$ cat src/rtl/mem_arbiter_if.sv
// mem_arbiter_if: icache, dcache and memory-side signals of the tagged memory arbiter
interface mem_arbiter_if;
  logic [1:0]  icache2arb_command;
  logic [31:0] icache2arb_addr;
  logic [3:0]  arb2icache_response;
  logic [63:0] arb2icache_data;
  logic [3:0]  arb2icache_tag;
  logic [1:0]  dcache2arb_command;
  logic [31:0] dcache2arb_addr;
  logic [63:0] dcache2arb_data;
  logic [3:0]  arb2dcache_response;
  logic [63:0] arb2dcache_data;
  logic [3:0]  arb2dcache_tag;
  logic [1:0]  proc2mem_command;
  logic [31:0] proc2mem_addr;
  logic [63:0] proc2mem_data;
  logic [3:0]  mem2proc_response;
  logic [63:0] mem2proc_data;
  logic [3:0]  mem2proc_tag;
  logic [1:0]  arb_grant;
  modport slave (
    input  icache2arb_command, icache2arb_addr, dcache2arb_command, dcache2arb_addr, dcache2arb_data,
           mem2proc_response, mem2proc_data, mem2proc_tag,
    output arb2icache_response, arb2icache_data, arb2icache_tag,
           arb2dcache_response, arb2dcache_data, arb2dcache_tag,
           proc2mem_command, proc2mem_addr, proc2mem_data, arb_grant
  );
  modport master (
    output icache2arb_command, icache2arb_addr, dcache2arb_command, dcache2arb_addr, dcache2arb_data,
           mem2proc_response, mem2proc_data, mem2proc_tag,
    input  arb2icache_response, arb2icache_data, arb2icache_tag,
           arb2dcache_response, arb2dcache_data, arb2dcache_tag,
           proc2mem_command, proc2mem_addr, proc2mem_data, arb_grant
  );
endinterface

$ cat src/rtl/mem_arbiter.sv
// mem_arbiter: shares one tagged memory port between icache and dcache; MEM_ARB_ROUND_ROBIN_EN alternates grants on contention
module mem_arbiter #(
  parameter int NUM_TAGS        = 15,
  parameter int MAX_OUTSTANDING = 8
) (
  input logic          clock,
  input logic          reset,
  mem_arbiter_if.slave bus
);
  localparam int CW = $clog2(MAX_OUTSTANDING + 1);
  localparam logic [1:0] BUS_NONE  = 2'd0;
  localparam logic [1:0] BUS_LOAD  = 2'd1;
  localparam logic [1:0] BUS_STORE = 2'd2;
  logic [NUM_TAGS:0] r_valid;
  logic [NUM_TAGS:0] r_owner;
  logic [CW-1:0]     r_icnt;
  logic [CW-1:0]     r_dcnt;
  logic              w_i_elig;
  logic              w_d_elig;
  logic              w_gnt_i;
  logic              w_gnt_d;
  logic              w_acc;
  logic              w_done;
  logic              w_own;
  logic [1:0]        w_cmd;
  logic [3:0]        w_tag;
  assign w_i_elig = bus.icache2arb_command != BUS_NONE &&
                    (bus.icache2arb_command == BUS_STORE || r_icnt < CW'(MAX_OUTSTANDING));
  assign w_d_elig = bus.dcache2arb_command != BUS_NONE &&
                    (bus.dcache2arb_command == BUS_STORE || r_dcnt < CW'(MAX_OUTSTANDING));
`ifdef MEM_ARB_ROUND_ROBIN_EN
  logic r_last_d;
  assign w_gnt_d = w_d_elig && (!w_i_elig || !r_last_d);
  // remember the most recent winner so contention alternates
  always_ff @(posedge clock or posedge reset)
    if (reset) r_last_d <= 1'b0;
    else if (w_gnt_i || w_gnt_d) r_last_d <= w_gnt_d;
`else
  assign w_gnt_d = w_d_elig;
`endif
  assign w_gnt_i = w_i_elig && !w_gnt_d;
  assign w_cmd   = w_gnt_d ? bus.dcache2arb_command : w_gnt_i ? bus.icache2arb_command : BUS_NONE;
  assign w_tag   = bus.mem2proc_tag;
  assign w_done  = w_tag != 4'd0 && w_tag <= 4'(NUM_TAGS) && r_valid[w_tag];
  assign w_own   = r_owner[w_tag];
  assign w_acc   = w_cmd == BUS_LOAD && bus.mem2proc_response != 4'd0 &&
                   bus.mem2proc_response <= 4'(NUM_TAGS);
  assign bus.arb_grant           = {w_gnt_d, w_gnt_i};
  assign bus.proc2mem_command    = w_cmd;
  assign bus.proc2mem_addr       = w_gnt_d ? bus.dcache2arb_addr : w_gnt_i ? bus.icache2arb_addr : '0;
  assign bus.proc2mem_data       = w_gnt_d ? bus.dcache2arb_data : '0;
  assign bus.arb2icache_response = w_gnt_i ? bus.mem2proc_response : '0;
  assign bus.arb2dcache_response = w_gnt_d ? bus.mem2proc_response : '0;
  assign bus.arb2icache_tag      = w_done && !w_own ? w_tag : '0;
  assign bus.arb2icache_data     = w_done && !w_own ? bus.mem2proc_data : '0;
  assign bus.arb2dcache_tag      = w_done && w_own ? w_tag : '0;
  assign bus.arb2dcache_data     = w_done && w_own ? bus.mem2proc_data : '0;
  // owner table and per-requester load counters; a new accept on a completing tag wins
  always_ff @(posedge clock or posedge reset)
    if (reset) begin
      r_valid <= '0;
      r_owner <= '0;
      r_icnt  <= '0;
      r_dcnt  <= '0;
    end else begin
      if (w_done) r_valid[w_tag] <= 1'b0;
      if (w_acc) begin
        r_valid[bus.mem2proc_response] <= 1'b1;
        r_owner[bus.mem2proc_response] <= w_gnt_d;
      end
      r_icnt <= r_icnt + CW'(w_acc && w_gnt_i) - CW'(w_done && !w_own);
      r_dcnt <= r_dcnt + CW'(w_acc && w_gnt_d) - CW'(w_done && w_own);
    end
endmodule

$ cat src/flat_wrapper.sv
// flat-port wrapper written by rule: the top's interface ports become plain ports
module mem_arbiter_flat 
#(
  parameter int NUM_TAGS        = 15,
  parameter int MAX_OUTSTANDING = 8
)
  (clock, reset, bus_icache2arb_command, bus_icache2arb_addr, bus_dcache2arb_command, bus_dcache2arb_addr, bus_dcache2arb_data, bus_mem2proc_response, bus_mem2proc_data, bus_mem2proc_tag, bus_arb2icache_response, bus_arb2icache_data, bus_arb2icache_tag, bus_arb2dcache_response, bus_arb2dcache_data, bus_arb2dcache_tag, bus_proc2mem_command, bus_proc2mem_addr, bus_proc2mem_data, bus_arb_grant);
  mem_arbiter_if bus_i ();
  input logic clock;
  input logic reset;
  input wire logic [$bits(bus_i.icache2arb_command)-1:0] bus_icache2arb_command;
  input wire logic [$bits(bus_i.icache2arb_addr)-1:0] bus_icache2arb_addr;
  input wire logic [$bits(bus_i.dcache2arb_command)-1:0] bus_dcache2arb_command;
  input wire logic [$bits(bus_i.dcache2arb_addr)-1:0] bus_dcache2arb_addr;
  input wire logic [$bits(bus_i.dcache2arb_data)-1:0] bus_dcache2arb_data;
  input wire logic [$bits(bus_i.mem2proc_response)-1:0] bus_mem2proc_response;
  input wire logic [$bits(bus_i.mem2proc_data)-1:0] bus_mem2proc_data;
  input wire logic [$bits(bus_i.mem2proc_tag)-1:0] bus_mem2proc_tag;
  output wire logic [$bits(bus_i.arb2icache_response)-1:0] bus_arb2icache_response;
  output wire logic [$bits(bus_i.arb2icache_data)-1:0] bus_arb2icache_data;
  output wire logic [$bits(bus_i.arb2icache_tag)-1:0] bus_arb2icache_tag;
  output wire logic [$bits(bus_i.arb2dcache_response)-1:0] bus_arb2dcache_response;
  output wire logic [$bits(bus_i.arb2dcache_data)-1:0] bus_arb2dcache_data;
  output wire logic [$bits(bus_i.arb2dcache_tag)-1:0] bus_arb2dcache_tag;
  output wire logic [$bits(bus_i.proc2mem_command)-1:0] bus_proc2mem_command;
  output wire logic [$bits(bus_i.proc2mem_addr)-1:0] bus_proc2mem_addr;
  output wire logic [$bits(bus_i.proc2mem_data)-1:0] bus_proc2mem_data;
  output wire logic [$bits(bus_i.arb_grant)-1:0] bus_arb_grant;
  assign bus_i.icache2arb_command = bus_icache2arb_command;
  assign bus_i.icache2arb_addr = bus_icache2arb_addr;
  assign bus_i.dcache2arb_command = bus_dcache2arb_command;
  assign bus_i.dcache2arb_addr = bus_dcache2arb_addr;
  assign bus_i.dcache2arb_data = bus_dcache2arb_data;
  assign bus_i.mem2proc_response = bus_mem2proc_response;
  assign bus_i.mem2proc_data = bus_mem2proc_data;
  assign bus_i.mem2proc_tag = bus_mem2proc_tag;
  assign bus_arb2icache_response = bus_i.arb2icache_response;
  assign bus_arb2icache_data = bus_i.arb2icache_data;
  assign bus_arb2icache_tag = bus_i.arb2icache_tag;
  assign bus_arb2dcache_response = bus_i.arb2dcache_response;
  assign bus_arb2dcache_data = bus_i.arb2dcache_data;
  assign bus_arb2dcache_tag = bus_i.arb2dcache_tag;
  assign bus_proc2mem_command = bus_i.proc2mem_command;
  assign bus_proc2mem_addr = bus_i.proc2mem_addr;
  assign bus_proc2mem_data = bus_i.proc2mem_data;
  assign bus_arb_grant = bus_i.arb_grant;
  mem_arbiter #(.NUM_TAGS(NUM_TAGS), .MAX_OUTSTANDING(MAX_OUTSTANDING)) u_core (.clock(clock), .reset(reset), .bus(bus_i));
endmodule
$ cat config.mk
export PLATFORM = asap7
export DESIGN_NAME = mem_arbiter_flat
export DESIGN_NICKNAME = d
export VERILOG_FILES = /design/src/rtl/mem_arbiter_if.sv /design/src/rtl/mem_arbiter.sv /design/src/flat_wrapper.sv
export SDC_FILE = /design/constraint.sdc
export NUM_CORES = 1
export LEC_CHECK = 0
export ABC_AREA = 1
export BUFFER_PORTS_ARGS = -buffer_cell BUFx4_ASAP7_75t_R
export CAP_MARGIN = 20
export CORE_AREA = 1 1 14.4 14.6
export CORNER = WC
export DETAILED_ROUTE_END_ITERATION = 16
export DIE_AREA = 0 0 15.4 15.6
export PLACE_DENSITY = 0.78
export SETUP_SLACK_MARGIN = 30.0
export SYNTH_ARGS = -nofsm -noshare
export SYNTH_HDL_FRONTEND = slang
export SYNTH_SLANG_ARGS = --single-unit
$ cat constraint.sdc
# times in ps, capacitances in fF
create_clock -name clock -period 576 [get_ports clock]
set_input_delay 28.8 -clock clock [delete_from_list [all_inputs] [get_ports clock]]
set_output_delay 28.8 -clock clock [all_outputs]
set_load 2 [all_outputs]
==> results of run 1 <==
==> routing by layer <==
metal	part of all wire, %	up-vias
M1	-	3027
M2	30	3913
M3	46	653
M4	17	174
M5	6.5	0
M6	0	0
M7	0	-
==> tightest hold or removal path: stages <==
cell	delay [ps]
BUFx2	23
BUFx4	38
INVx2	53
==> path summary, 6_finish.rpt <==
check	slack [ps]	cells past startpoint	from	end
worst max-delay path	40	13	u_core.r_owner[11]	u_core.r_dcnt[1]
worst min-delay path	12	3	reset	u_core.r_icnt[3]
worst max register to register	40	13	u_core.r_owner[11]	u_core.r_dcnt[1]
worst min register to register	83	1	u_core.r_owner[4]	u_core.r_owner[4]
max in group asynchronous	422	4	reset	u_core.r_owner[11]
min in group clock	27	3	bus_mem2proc_response[3]	u_core.r_owner[10]
==> area by class of cell <==
cell class,instances,area share [%]
Clock buffer,6,0.5640
Inverter,75,2.808
Multi-Input combinational cell,471,38.91
Sequential cell,38,11.85
Tap cell,100,2.400
Tie cell,38,1.368
Timing Repair Buffer,490,42.09
==> per-stage QoR <==
step	setup slack, ps	std cells	power [mW]
CTS	33.43	1200	0.5567
global placement	27.40	1190	0.5099
global route	23.53	1218	0.5958
floorplan	38.44	678	0.3788
detailed placement	20.84	1190	0.5130
finish	40.17	1218	0.5755
==> flip-flops by register name, indices dropped and copies added (netlist names) <==
signal / count
u_core.r_owner: 15
u_core.r_dcnt: 4
u_core.r_icnt: 4
u_core.r_valid: 15
==> repair_timing <==
action / CTS / global route
hold buffers: 1 / 0
gates cloned: 1 / 4
setup buffers: 2 / 14
resized for setup: 15 / 7
setup endpoints to repair: 176 / 131
pin swaps: 1 / 1
hold endpoints to repair: 19 / 0
==> power by group through the flow <==
stage / Sequential [mW] / Clock [mW] / Combinational, mW
3_3_place_gp: 0.123 / 0 / 0.387
3_5_place_dp: 0.123 / 0 / 0.390
2_1_floorplan: 0.119 / 0 / 0.259
6_report: 0.121 / 0.0351 / 0.419
5_1_grt: 0.123 / 0.0376 / 0.436
4_1_cts: 0.122 / 0.0354 / 0.399
==> cell usage after synthesis, drive strengths merged, types with 11 or more instances <==
cell type	count
NAND2	57
OAI21	39
NOR2	48
AND2	70
NAND3	11
BUF	56
AND3	151
AO21	20
AOI21	19
DFFASRHQN	38
INV	75
AO22	32
==> kinds of logic after synthesis <==
logic type      Yosys count  share of synthesized area, %
simple gates            352                         47.12
xor+xnor                  7                         1.612
buf+inv                 131                         11.45
fa+ha+maj                 2                        0.5861
flops                    38                         20.68
other cells               1                       0.06280
compound gates          110                         18.48
==> summary.txt, run 1 <==
Worst setup path
  • Slowest cell on the critical path: DFFASRHQNx1
  • Critical Setup Path Class: reg -> reg
  • CP Capture Type: flop
  • Critical path arrival: 587 ps
  • CP Data Required Time: 627 ps
  • Critical path peak fanout: 10
  • CP Buf/Inv Count: 4
  • Startpoint Class: flop
  • Crit path cell chain: BUFx2 > INVx1 > NAND3x1 > NAND2x1 > NOR3x1 > NOR2x1 > NAND2x2 > BUFx3 > OAI21x1 > NAND2x1 > AND2x2 > FAx1 > INVx1
  • CP delay by family, top: simple AND/OR/NAND/NOR gates
  • CP max stage delay: 108 ps

GRT
  • GR Util M2: 23.88%
  • GRT M3 Usage: 26.57%
  • GRT busiest layer: M3
  • First-pass GRT wire length: 4.070 mm
  • Largest net degree at the start of global routing: 69
  • Vias in the first global route: 7,144
  • Routing usage on M4: 10.42%
  • Congestion Overflow GR: 0
  • GR Util All Layers: 13.40%

Synth
  • Cell count after synthesis: 641
  • Synthesized area: 69.65 sq um
  • Top FF cell, synth: DFFASRHQNx1
  • Asr flop ratio synth: 100.0%
  • Yosys Warn Count: 1
  • Largest cells by area after synthesis: DFFASRHQNx1 (21%), AND3x1 (19%), AND2x2 (8.7%), NAND2x1 (6.5%), OAI21x1 (6.5%)
  • #FFs+latches synth: 38
  • Yosys top cell area share: 20.68%
  • Avg Cell Area, Syn: 0.1087 sq um
  • Seq/Total Area, Yosys: 20.68%
  • Synth unique cells: 29
  • Synth area leader: DFFASRHQNx1

Pwr
  • Internal Power: 0.3307 mW
  • Sw Share: 42.20%
  • Clock power frac: 6.1%
  • Leak Pwr: 1945 nW
  • P_sw: 0.2429 mW
  • Pwr Density: 4736 nW/um^2
  • Flop pwr share: 21.0%
  • Power share of the combinational group: 72.9%
  • Worst vdd ir: 1.955 mV

Final layout
  • Number of diodes: 0
  • Commonest non-fill, non-tap cell in the layout: BUFx4
  • Nets: 1,327
  • Final cell utilization of the core: 67.48%
  • Fillers: 992
  • Post-route cell area: 121.5 sq um
  • Syn-to-layout area delta: 74.46%
  • Most frequent cells in the layout: BUFx4 (454), AND3x1 (148), AND2x2 (69), INVx1 (69), NAND2x1 (51)
  • Multi-input logic area: 47.28 sq um
  • Fraction of layout cells with a size suffix above 1: 53.94%
  • Register area: 14.41 sq um

Clocking
  • CTS Root Cell: BUFx4
  • TritonCTS buffer count: 5
  • Worst-path clk slew: 32 ps
  • CTS Sinks: 38
  • CTS tree: done
  • H-tree levels: 2
  • Max clock buf depth: 2
  • Skew-Pair Late Insertion Delay: 79 ps

Timing
  • Max Freq: 1866 MHz
  • Setup tns final: 0 ps
  • Final setup fails: 0
  • Slew headroom: 58.85%
  • Unrepaired setup endpoints after global routing: yes
  • Skew final: 4.401 ps
  • Min Tclk post-route: 535.8 ps
  • Period utilization: 93.03%
  • Hold slack final: 12.28 ps
  • Hold Vio Cnt, Final: 0
  • Worst slew pin tran: 131.7 ps
  • Pins Over Slew Limit: 0

Placement
  • Dpl cell area: 117.4 sq um
  • Dpl hpwl: 2.433 mm
  • RePlAce Congestion: 0.6795
  • Buffers on Ports: 449

Detailed routing
  • M2 wire length: 864 microns
  • Routed Antenna Nets: 0
  • Wirelength per Cell: 2.330 microns
  • Initial DRC Count: 168
  • WL M4: 477 microns
  • Final wirelength: 2.838 mm
  • Post-route DRC violation count: 0
  • M3 WL: 1.311 mm
  • Via/cell ratio: 6.377
  • Via count: 7,767
  • Drt pass-1 iters: 3

Floorplanning
  • DIE HEIGHT: 15.60 microns
  • Starting Density: 38.68%
  • Width of the chip: 15.40 microns
  • Core outline area: 180.1 sq um
  • FP Rows: 50
  • Die area: 240.2 sq um
  • Ports: 450

Run
  • Max cap viols: 0

Worst hold path
  • Hold Crit Class: in -> async

Run status
  • Status: finished clean
No activity file was read; power rests on OpenSTA's default activity.
==> run 2: changes to the inputs <==
- CORE_AREA: 1 1 14.4 14.6 -> not set
- CORE_ASPECT_RATIO: not set -> 0.7
- CORE_UTILIZATION: not set -> 38
- DIE_AREA: 0 0 15.4 15.6 -> not set
- HOLD_SLACK_MARGIN: not set -> 10.0
- PLACE_DENSITY: 0.78 -> 0.79
- clock period: 576 -> 470 ps (I/O delays scaled with it)
==> run 2 against run 1 <==
  * The run now ends with setup timing unresolved
  * First-iteration DRC count grew 35%
  * Die area rose by 0.86%
  * Worst setup slack got worse by 100 ps
  * Clock power up 40%
  * Register-to-register slack worse by 79 ps
  * Global-route usage grew 0.71 points
  * Critical path depth shrank 3
==> summary.txt, run 2 (synthesis gave the netlist of run 1 again) <==
Final layout
  • Number of diodes: 0
  • Multi-input logic area: 51.48 sq um
  • Nets: 1,456
  • Commonest non-fill, non-tap cell in the layout: BUFx4
  • Most frequent cells in the layout: BUFx4 (301), BUFx6f (139), AND3x1 (136)
  • Syn-to-layout area delta: 112.4%
  • Largest registers: u_core.r_owner x15, u_core.r_valid x15
  • Fillers: 734
  • Fraction of layout cells with a size suffix above 1: 62.05%
  • Register area: 14.41 sq um

Detailed routing
  • Via count: 9,005
  • Post-route DRC violation count: 0
  • Final wirelength: 3.508 mm
  • Routed Antenna Nets: 0
  • Via/cell ratio: 6.766
  • Wirelength per Cell: 2.636 microns
  • Initial DRC Count: 226
  • Drt pass-1 iters: 4

Timing
  • Worst slew pin tran: 240.0 ps
  • Min Tclk post-route: 529.8 ps
  • Skew final: 6.954 ps
  • Post-route setup slack: -59.83 ps
  • Hold slack final: 34.49 ps
  • Slew headroom: 24.99%
  • Unrepaired setup endpoints after global routing: yes
  • Max Freq: 1887 MHz
  • Pins Over Slew Limit: 0
  • Hold Vio Cnt, Final: 0
  • Final setup fails: 199
  • Period utilization: 112.7%

Worst setup path
  • Worst reg2reg path startpoint: u_core.r_owner[11]
  • FF-to-FF setup slack: -38 ps
  • Reg2Reg Depth: 12
  • Critical Setup Path Class: reg -> out
  • Startpoint Class: flop
  • CP Capture Type: output pin
  • CP Data Required Time: 447 ps
  • Critical path peak fanout: 5
  • Critical path arrival: 506 ps
  • FF-to-FF End: u_core.r_icnt[2]
  • CP Launch Point: u_core.r_owner[5]

GRT
  • GR Util M2: 27.41%
  • Congestion Overflow GR: 0
  • GRT busiest layer: M2
  • Vias in the first global route: 7,737
  • GRT M3 Usage: 27.17%
  • Largest net degree at the start of global routing: 36
  • Routing usage on M4: 10.13%
  • GR Util All Layers: 14.12%
  • First-pass GRT wire length: 4.300 mm

Clocking
  • CTS Root Cell: BUFx4
  • TritonCTS buffer count: 5
  • H-tree levels: 2
  • Skew-Pair Late Insertion Delay: 83 ps
  • Max clock buf depth: 2
  • CTS tree: done
  • CTS Sinks: 38
  • Worst-path clk slew: 40 ps

Floorplanning
  • Core outline area: 178.7 sq um
  • Width of the chip: 18.18 microns
  • Starting Density: 38.97%
  • FP Rows: 41
  • Die area: 242.3 sq um
  • Ports: 450
  • DIE HEIGHT: 13.33 microns

Worst hold path
  • Hold Crit Class: in -> reg
  • Hold Crit Depth: 3
  • Hold path start: bus_mem2proc_tag[2]
  • Hold Path Sink: u_core.r_valid[3]

Run status
  • Status: finished, violations left
  • Failing checks: setup timing

Pwr
  • Leak Pwr: 2684 nW
  • Total power: 0.9188 mW
  • Pwr Density: 6210 nW/um^2
  • Worst vdd ir: 3.542 mV

Run
  • Max cap viols: 0

Placement
  • RePlAce Congestion: 0.6271
  • Dpl hpwl: 2.482 mm
  • Buffers on Ports: 449
==> run 2: cell types whose count changed in the layout (fill, tap and decap cells not counted), sizes merged <==
| cell | delta |
|---|---|
| BUF | +128 |
| INV | +3 |
==> run 2: power by group <==
part           switching, mW  internal [mW]  leakage (nW)
combinational          0.309          0.410          2580
clock                 0.0272         0.0221          13.7
sequential            0.0310          0.117          89.5
total                  0.367          0.549          2680
==> run 2: through the flow <==
step	cells	instance area [sq um]	setup TNS (ps)	util, %	setup WS (ps)
global route	1331	148.0	-10344	82.78	-75.46
CTS	1264	130.0	-5938	72.71	-47.70
finish	1331	148.0	-7742	82.78	-59.83
detailed placement	1237	122.1	-2331	68.32	-46.57
global placement	1237	122.1	-1498	68.32	-32.86
floorplan	678	71.40	-271.5	-	-63.25
==> run 2: worst max-delay path by stage <==
stage,to,depth (start not counted),slack (ps)
floorplan,u_core.r_icnt[1],10,-63
global placement,u_core.r_dcnt[3],13,-33
detailed placement,u_core.r_dcnt[3],13,-47
CTS,bus_arb2icache_data[1],9,-48
global route,bus_arb2icache_data[49],10,-75
finish,bus_arb2icache_data[49],10,-60
==> run 2: worst max-delay path: stages, from the launching register on <==
cell and delay (ps):
DFFASRHQNx1 105, INVx1 29, NAND2x1 37, NAND2x1 22, NOR2x1 19, AOI21x1 21, NAND2x2 42, BUFx6f 43
BUFx6f 28, AND3x1 43, BUFx6f 30
==> run 2: layout make-up <==
cell class | instances | area share, %
well taps | 82 | 1.616
repair inverters | 1 | 0.07883
multi-input cells | 471 | 34.80
clock inverters | 2 | 0.09854
clock buffers | 6 | 0.4631
tie cells | 38 | 1.123
repair buffers | 618 | 49.64
inverters | 75 | 2.454
flip-flops and latches | 38 | 9.736
==> run 2: what timing repair did <==
item                                    in CTS  in global routing
cloned                                      11                 21
setup buffers                                7                 47
endpoints found under the setup margin     263                272
hold endpoints to repair                    11                  0
pin swaps                                   22                 46
resized for setup                          186                324
hold buffers                                 1                  0
==> run 2: metal layers <==
| metal | vias to the layer above | wire, microns |
|---|---|---|
| M3 | 919 | 1646 |
| M7 | - | 0 |
| M5 | 2 | 229 |
| M2 | 4552 | 1018 |
| M1 | 3286 | - |
| M6 | 0 | 0 |
| M4 | 246 | 614 |
==> run 3: changes to the inputs <==
==> constraint.sdc (replaced) <==
# times in ps, capacitances in fF
create_clock -name clock -period 470 [get_ports clock]
set_input_delay 70.5 -clock clock [delete_from_list [all_inputs] [get_ports clock]]
set_output_delay 70.5 -clock clock [all_outputs]
set_load 2 [all_outputs]
==> run 3 against run 2 <==
  * The flow now stops in global routing
  * Synthesized cell count unchanged
  * Area after synthesis did not move
==> summary.txt, run 3 <==
Synth
  • Yosys Warn Count: 1
  • Synthesized area: 69.65 sq um
  • Asr flop ratio synth: 100.0%
  • Synth area leader: DFFASRHQNx1
  • Synth unique cells: 29
  • Top FF cell, synth: DFFASRHQNx1
  • Most frequent cell after synthesis: AND3x1
  • Yosys top cell area share: 20.68%
  • Cell count after synthesis: 641
  • Largest cells by area after synthesis: DFFASRHQNx1 (21%), AND3x1 (19%), AND2x2 (8.7%), NAND2x1 (6.5%), OAI21x1 (6.5%)
  • #FFs+latches synth: 38
  • Seq/Total Area, Yosys: 20.68%
  • Avg Cell Area, Syn: 0.1087 sq um
  • Top cells by count, synth: AND3x1 (148), INVx1 (71), AND2x2 (69)

Clocking
  • CTS Hold Bufs: 0
  • CTS Root Cell: BUFx4
  • CTS Sinks: 38
  • TritonCTS buffer count: 5
  • Max clock buf depth: 2
  • H-tree levels: 2

Run status
  • Status: did not finish
  • Failed at: global routing
  • Error msg: [ERROR DPL-0033] detailed placement checks failed during check placement.

Placement
  • Buffers on Ports: 449
  • Dpl hpwl: 2.750 mm
  • RePlAce Congestion: 0.6255

Floorplanning
  • FP Rows: 41
  • DIE HEIGHT: 13.33 microns
  • Width of the chip: 18.18 microns
  • Ports: 450
  • Starting Density: 38.97%

GRT
  • Largest net degree at the start of global routing: 22

Timing
  • Worst EP Category: output port
  • Worst_ep grt: bus_arb2dcache_data[41]
-- run 3: kinds of logic after synthesis --
kind of cell	Yosys count	synth area share, %
DFF	38	20.68
AOI/OAI and AO/OA	110	18.48
xor gates and xnor gates	7	1.612
adders and majority gates	2	0.5861
other	1	0.06280
and+or+nand+nor	352	47.12
buffers and inverters	131	11.45
-- run 3: per-stage QoR --
step / std cells / hold WS, ps / setup slack [ps] / TNS, ps / cell area [sq um]
4_1_cts: 1320 / 33.58 / -100.3 / -16814 / 156.2
3_5_place_dp: 1272 / 83.23 / -110.9 / -14604 / 141.1
3_3_place_gp: 1272 / 82.35 / -107.4 / -14062 / 141.1
2_1_floorplan: 678 / 79.18 / -63.25 / -321.1 / 90.88
-- run 3: repair_timing --
item / CTS
pin swaps: 20
cloned: 17
gates resized for setup: 369
hold endpoints to repair: 0
setup buffers: 24
endpoints found under the setup margin: 276
==> run 4: changes to the inputs <==
- CORE_ASPECT_RATIO: 0.7 -> not set
- CORE_UTILIZATION: 38 -> 25
- HOLD_SLACK_MARGIN: 10.0 -> not set
- PLACE_DENSITY: 0.79 -> not set
- PLACE_DENSITY_LB_ADDON: not set -> 0.15
- SETUP_SLACK_MARGIN: 30.0 -> not set
- clock period: 470 -> 610 ps (I/O delays scaled with it)
==> run 4 against run 3 <==
  * The run now ends clean
==> summary.txt, run 4 (synthesis gave the netlist of run 1 again) <==
Final layout
  • Number of diodes: 0
  • Syn-to-layout area delta: 76.93%
  • Most frequent cells in the layout: BUFx4 (454), AND3x1 (147), AND2x2 (69)
  • Largest registers: u_core.r_owner x15, u_core.r_valid x15
  • Commonest non-fill, non-tap cell in the layout: BUFx4
  • Post-route cell area: 123.2 sq um
  • Nets: 1,345
  • Fraction of layout cells with a size suffix above 1: 54.97%
  • Layout Cells excl Fill: 1,259

Clocking
  • CTS Sinks: 38
  • Max clock buf depth: 2
  • TritonCTS buffer count: 5
  • CTS tree: done
  • CTS Root Cell: BUFx4
  • H-tree levels: 2
  • CTS Hold Bufs: 0
  • Skew-Pair Late Insertion Delay: 81 ps
  • Worst-path clk slew: 33 ps

Worst setup path
  • Critical path arrival: 496 ps
  • Critical Setup Path Class: in -> out
  • CP Data Required Time: 519 ps
  • Startpoint Class: input pin
  • Critical path peak fanout: 25
  • CP Capture Type: output pin

Pwr
  • Pwr Density: 4455 nW/um^2
  • Flop pwr share: 20.8%
  • Worst vdd ir: 1.981 mV
  • Internal Power: 0.3161 mW
  • P_sw: 0.2310 mW
  • Power share of the combinational group: 71.7%
  • Sw Share: 42.08%
  • Leak Pwr: 1952 nW
  • Clock power frac: 7.5%

Floorplanning
  • Starting Density: 25.43%
  • FP Rows: 61
  • Width of the chip: 18.69 microns
  • Core outline area: 273.9 sq um
  • DIE HEIGHT: 18.69 microns
  • Die area: 349.4 sq um
  • Ports: 450

Run
  • Max cap viols: 0

Timing
  • Skew final: 5.329 ps
  • Final setup fails: 0
  • Period utilization: 96.39%
  • Worst slew pin tran: 183.7 ps
  • Post-route setup slack: 22.05 ps
  • Slew headroom: 42.59%
  • Unrepaired setup endpoints after global routing: no
  • Max Freq: 1701 MHz
  • Min Tclk post-route: 587.9 ps
  • Hold Vio Cnt, Final: 0
  • Pins Over Slew Limit: 0

Placement
  • Placed cells: 1,244
  • Dpl hpwl: 2.614 mm
  • Dpl cell area: 121.1 sq um
  • Buffers on Ports: 449
  • RePlAce Congestion: 0.6347
  • Worst slack, placed: -10.90 ps

Run status
  • Status: finished clean

GRT
  • Congestion Overflow GR: 0
  • Largest net degree at the start of global routing: 61
  • Vias in the first global route: 7,357
  • GR Util All Layers: 9.852%
  • First-pass GRT wire length: 4.296 mm

Detailed routing
  • Post-route DRC violation count: 0
  • M2 wire length: 932 microns
  • Final wirelength: 2.967 mm
  • WL M4: 544 microns
  • Initial DRC Count: 200
  • Routed Antenna Nets: 0
  • Drt pass-1 iters: 4
  • DR top layer: M5
  • Wirelength per Cell: 2.357 microns
  • Via/cell ratio: 6.195
  • Via count: 7,800
  • M3 WL: 1.330 mm

Worst hold path
  • Hold Crit Class: in -> async
-- run 4: final timing paths --
path	start	slack, ps	depth (start not counted)	end
worst min register to register	u_core.r_owner[12]	82	1	u_core.r_owner[12]
worst min-delay path	reset	60	2	u_core.r_icnt[3]
worst max register to register	u_core.r_owner[8]	83	12	u_core.r_dcnt[2]
max in group asynchronous	reset	409	3	u_core.r_valid[15]
worst max-delay path	bus_mem2proc_tag[0]	22	11	bus_arb2icache_data[18]
min in group clock	u_core.r_owner[12]	82	1	u_core.r_owner[12]
-- run 4: layer usage --
| metal | track usage (%) | vias to the layer above |
|---|---|---|
| M1 | - | 3064 |
| M2 | 17.85 | 3901 |
| M3 | 19.46 | 676 |
| M4 | 8.121 | 159 |
| M5 | 3.135 | 0 |
| M6 | 0 | 0 |
| M7 | 0 | - |
-- run 4: worst max-delay path: stages --
cell and delay, ps:
BUFx4 48, BUFx3 53, NOR2x1 25, OAI21x1 33, NAND2x1 20, NOR2x1 20
NOR2x1 28, NAND2x2 44, BUFx12f 45, AND3x1 41, BUFx4 37
-- run 4: repair_timing --
item,in CTS,in global routing
pin swaps,1,1
resized for setup,0,14
cloned,0,1
setup endpoints to repair,68,168
setup buffers,1,6
-- run 4: cell type report --
cell class | instances | area, sq um
Clock buffer | 7 | 0.9185
Fill cell | 1464 | 150.7
Tie cell | 38 | 1.662
Timing Repair Buffer | 508 | 51.95
Sequential cell | 38 | 14.41
Tap cell | 122 | 3.558
Inverter | 75 | 3.441
Multi-Input combinational cell | 471 | 47.30
-- run 4: through the flow --
step | utilization, % | TNS [ps] | hold WS, ps | power, mW
6_report | 44.99 | 0 | 60.26 | 0.5490
5_1_grt | 44.99 | 0 | 61.57 | 0.5727
3_3_place_gp | 44.19 | -27.26 | 81.49 | 0.5031
3_5_place_dp | 44.19 | -396.5 | 83.04 | 0.5029
4_1_cts | 44.56 | 0 | 63.86 | 0.5441
2_1_floorplan | - | 0 | 79.28 | 0.3577
-- run 4: power by group through the flow --
| stage | registers (mW) | logic [mW] | clock network (mW) |
|---|---|---|---|
| 2_1_floorplan | 0.113 | 0.245 | 0 |
| 4_1_cts | 0.115 | 0.387 | 0.0419 |
| 3_5_place_dp | 0.117 | 0.386 | 0 |
| 3_3_place_gp | 0.117 | 0.387 | 0 |
| 6_report | 0.114 | 0.394 | 0.0411 |
| 5_1_grt | 0.117 | 0.412 | 0.0440 |
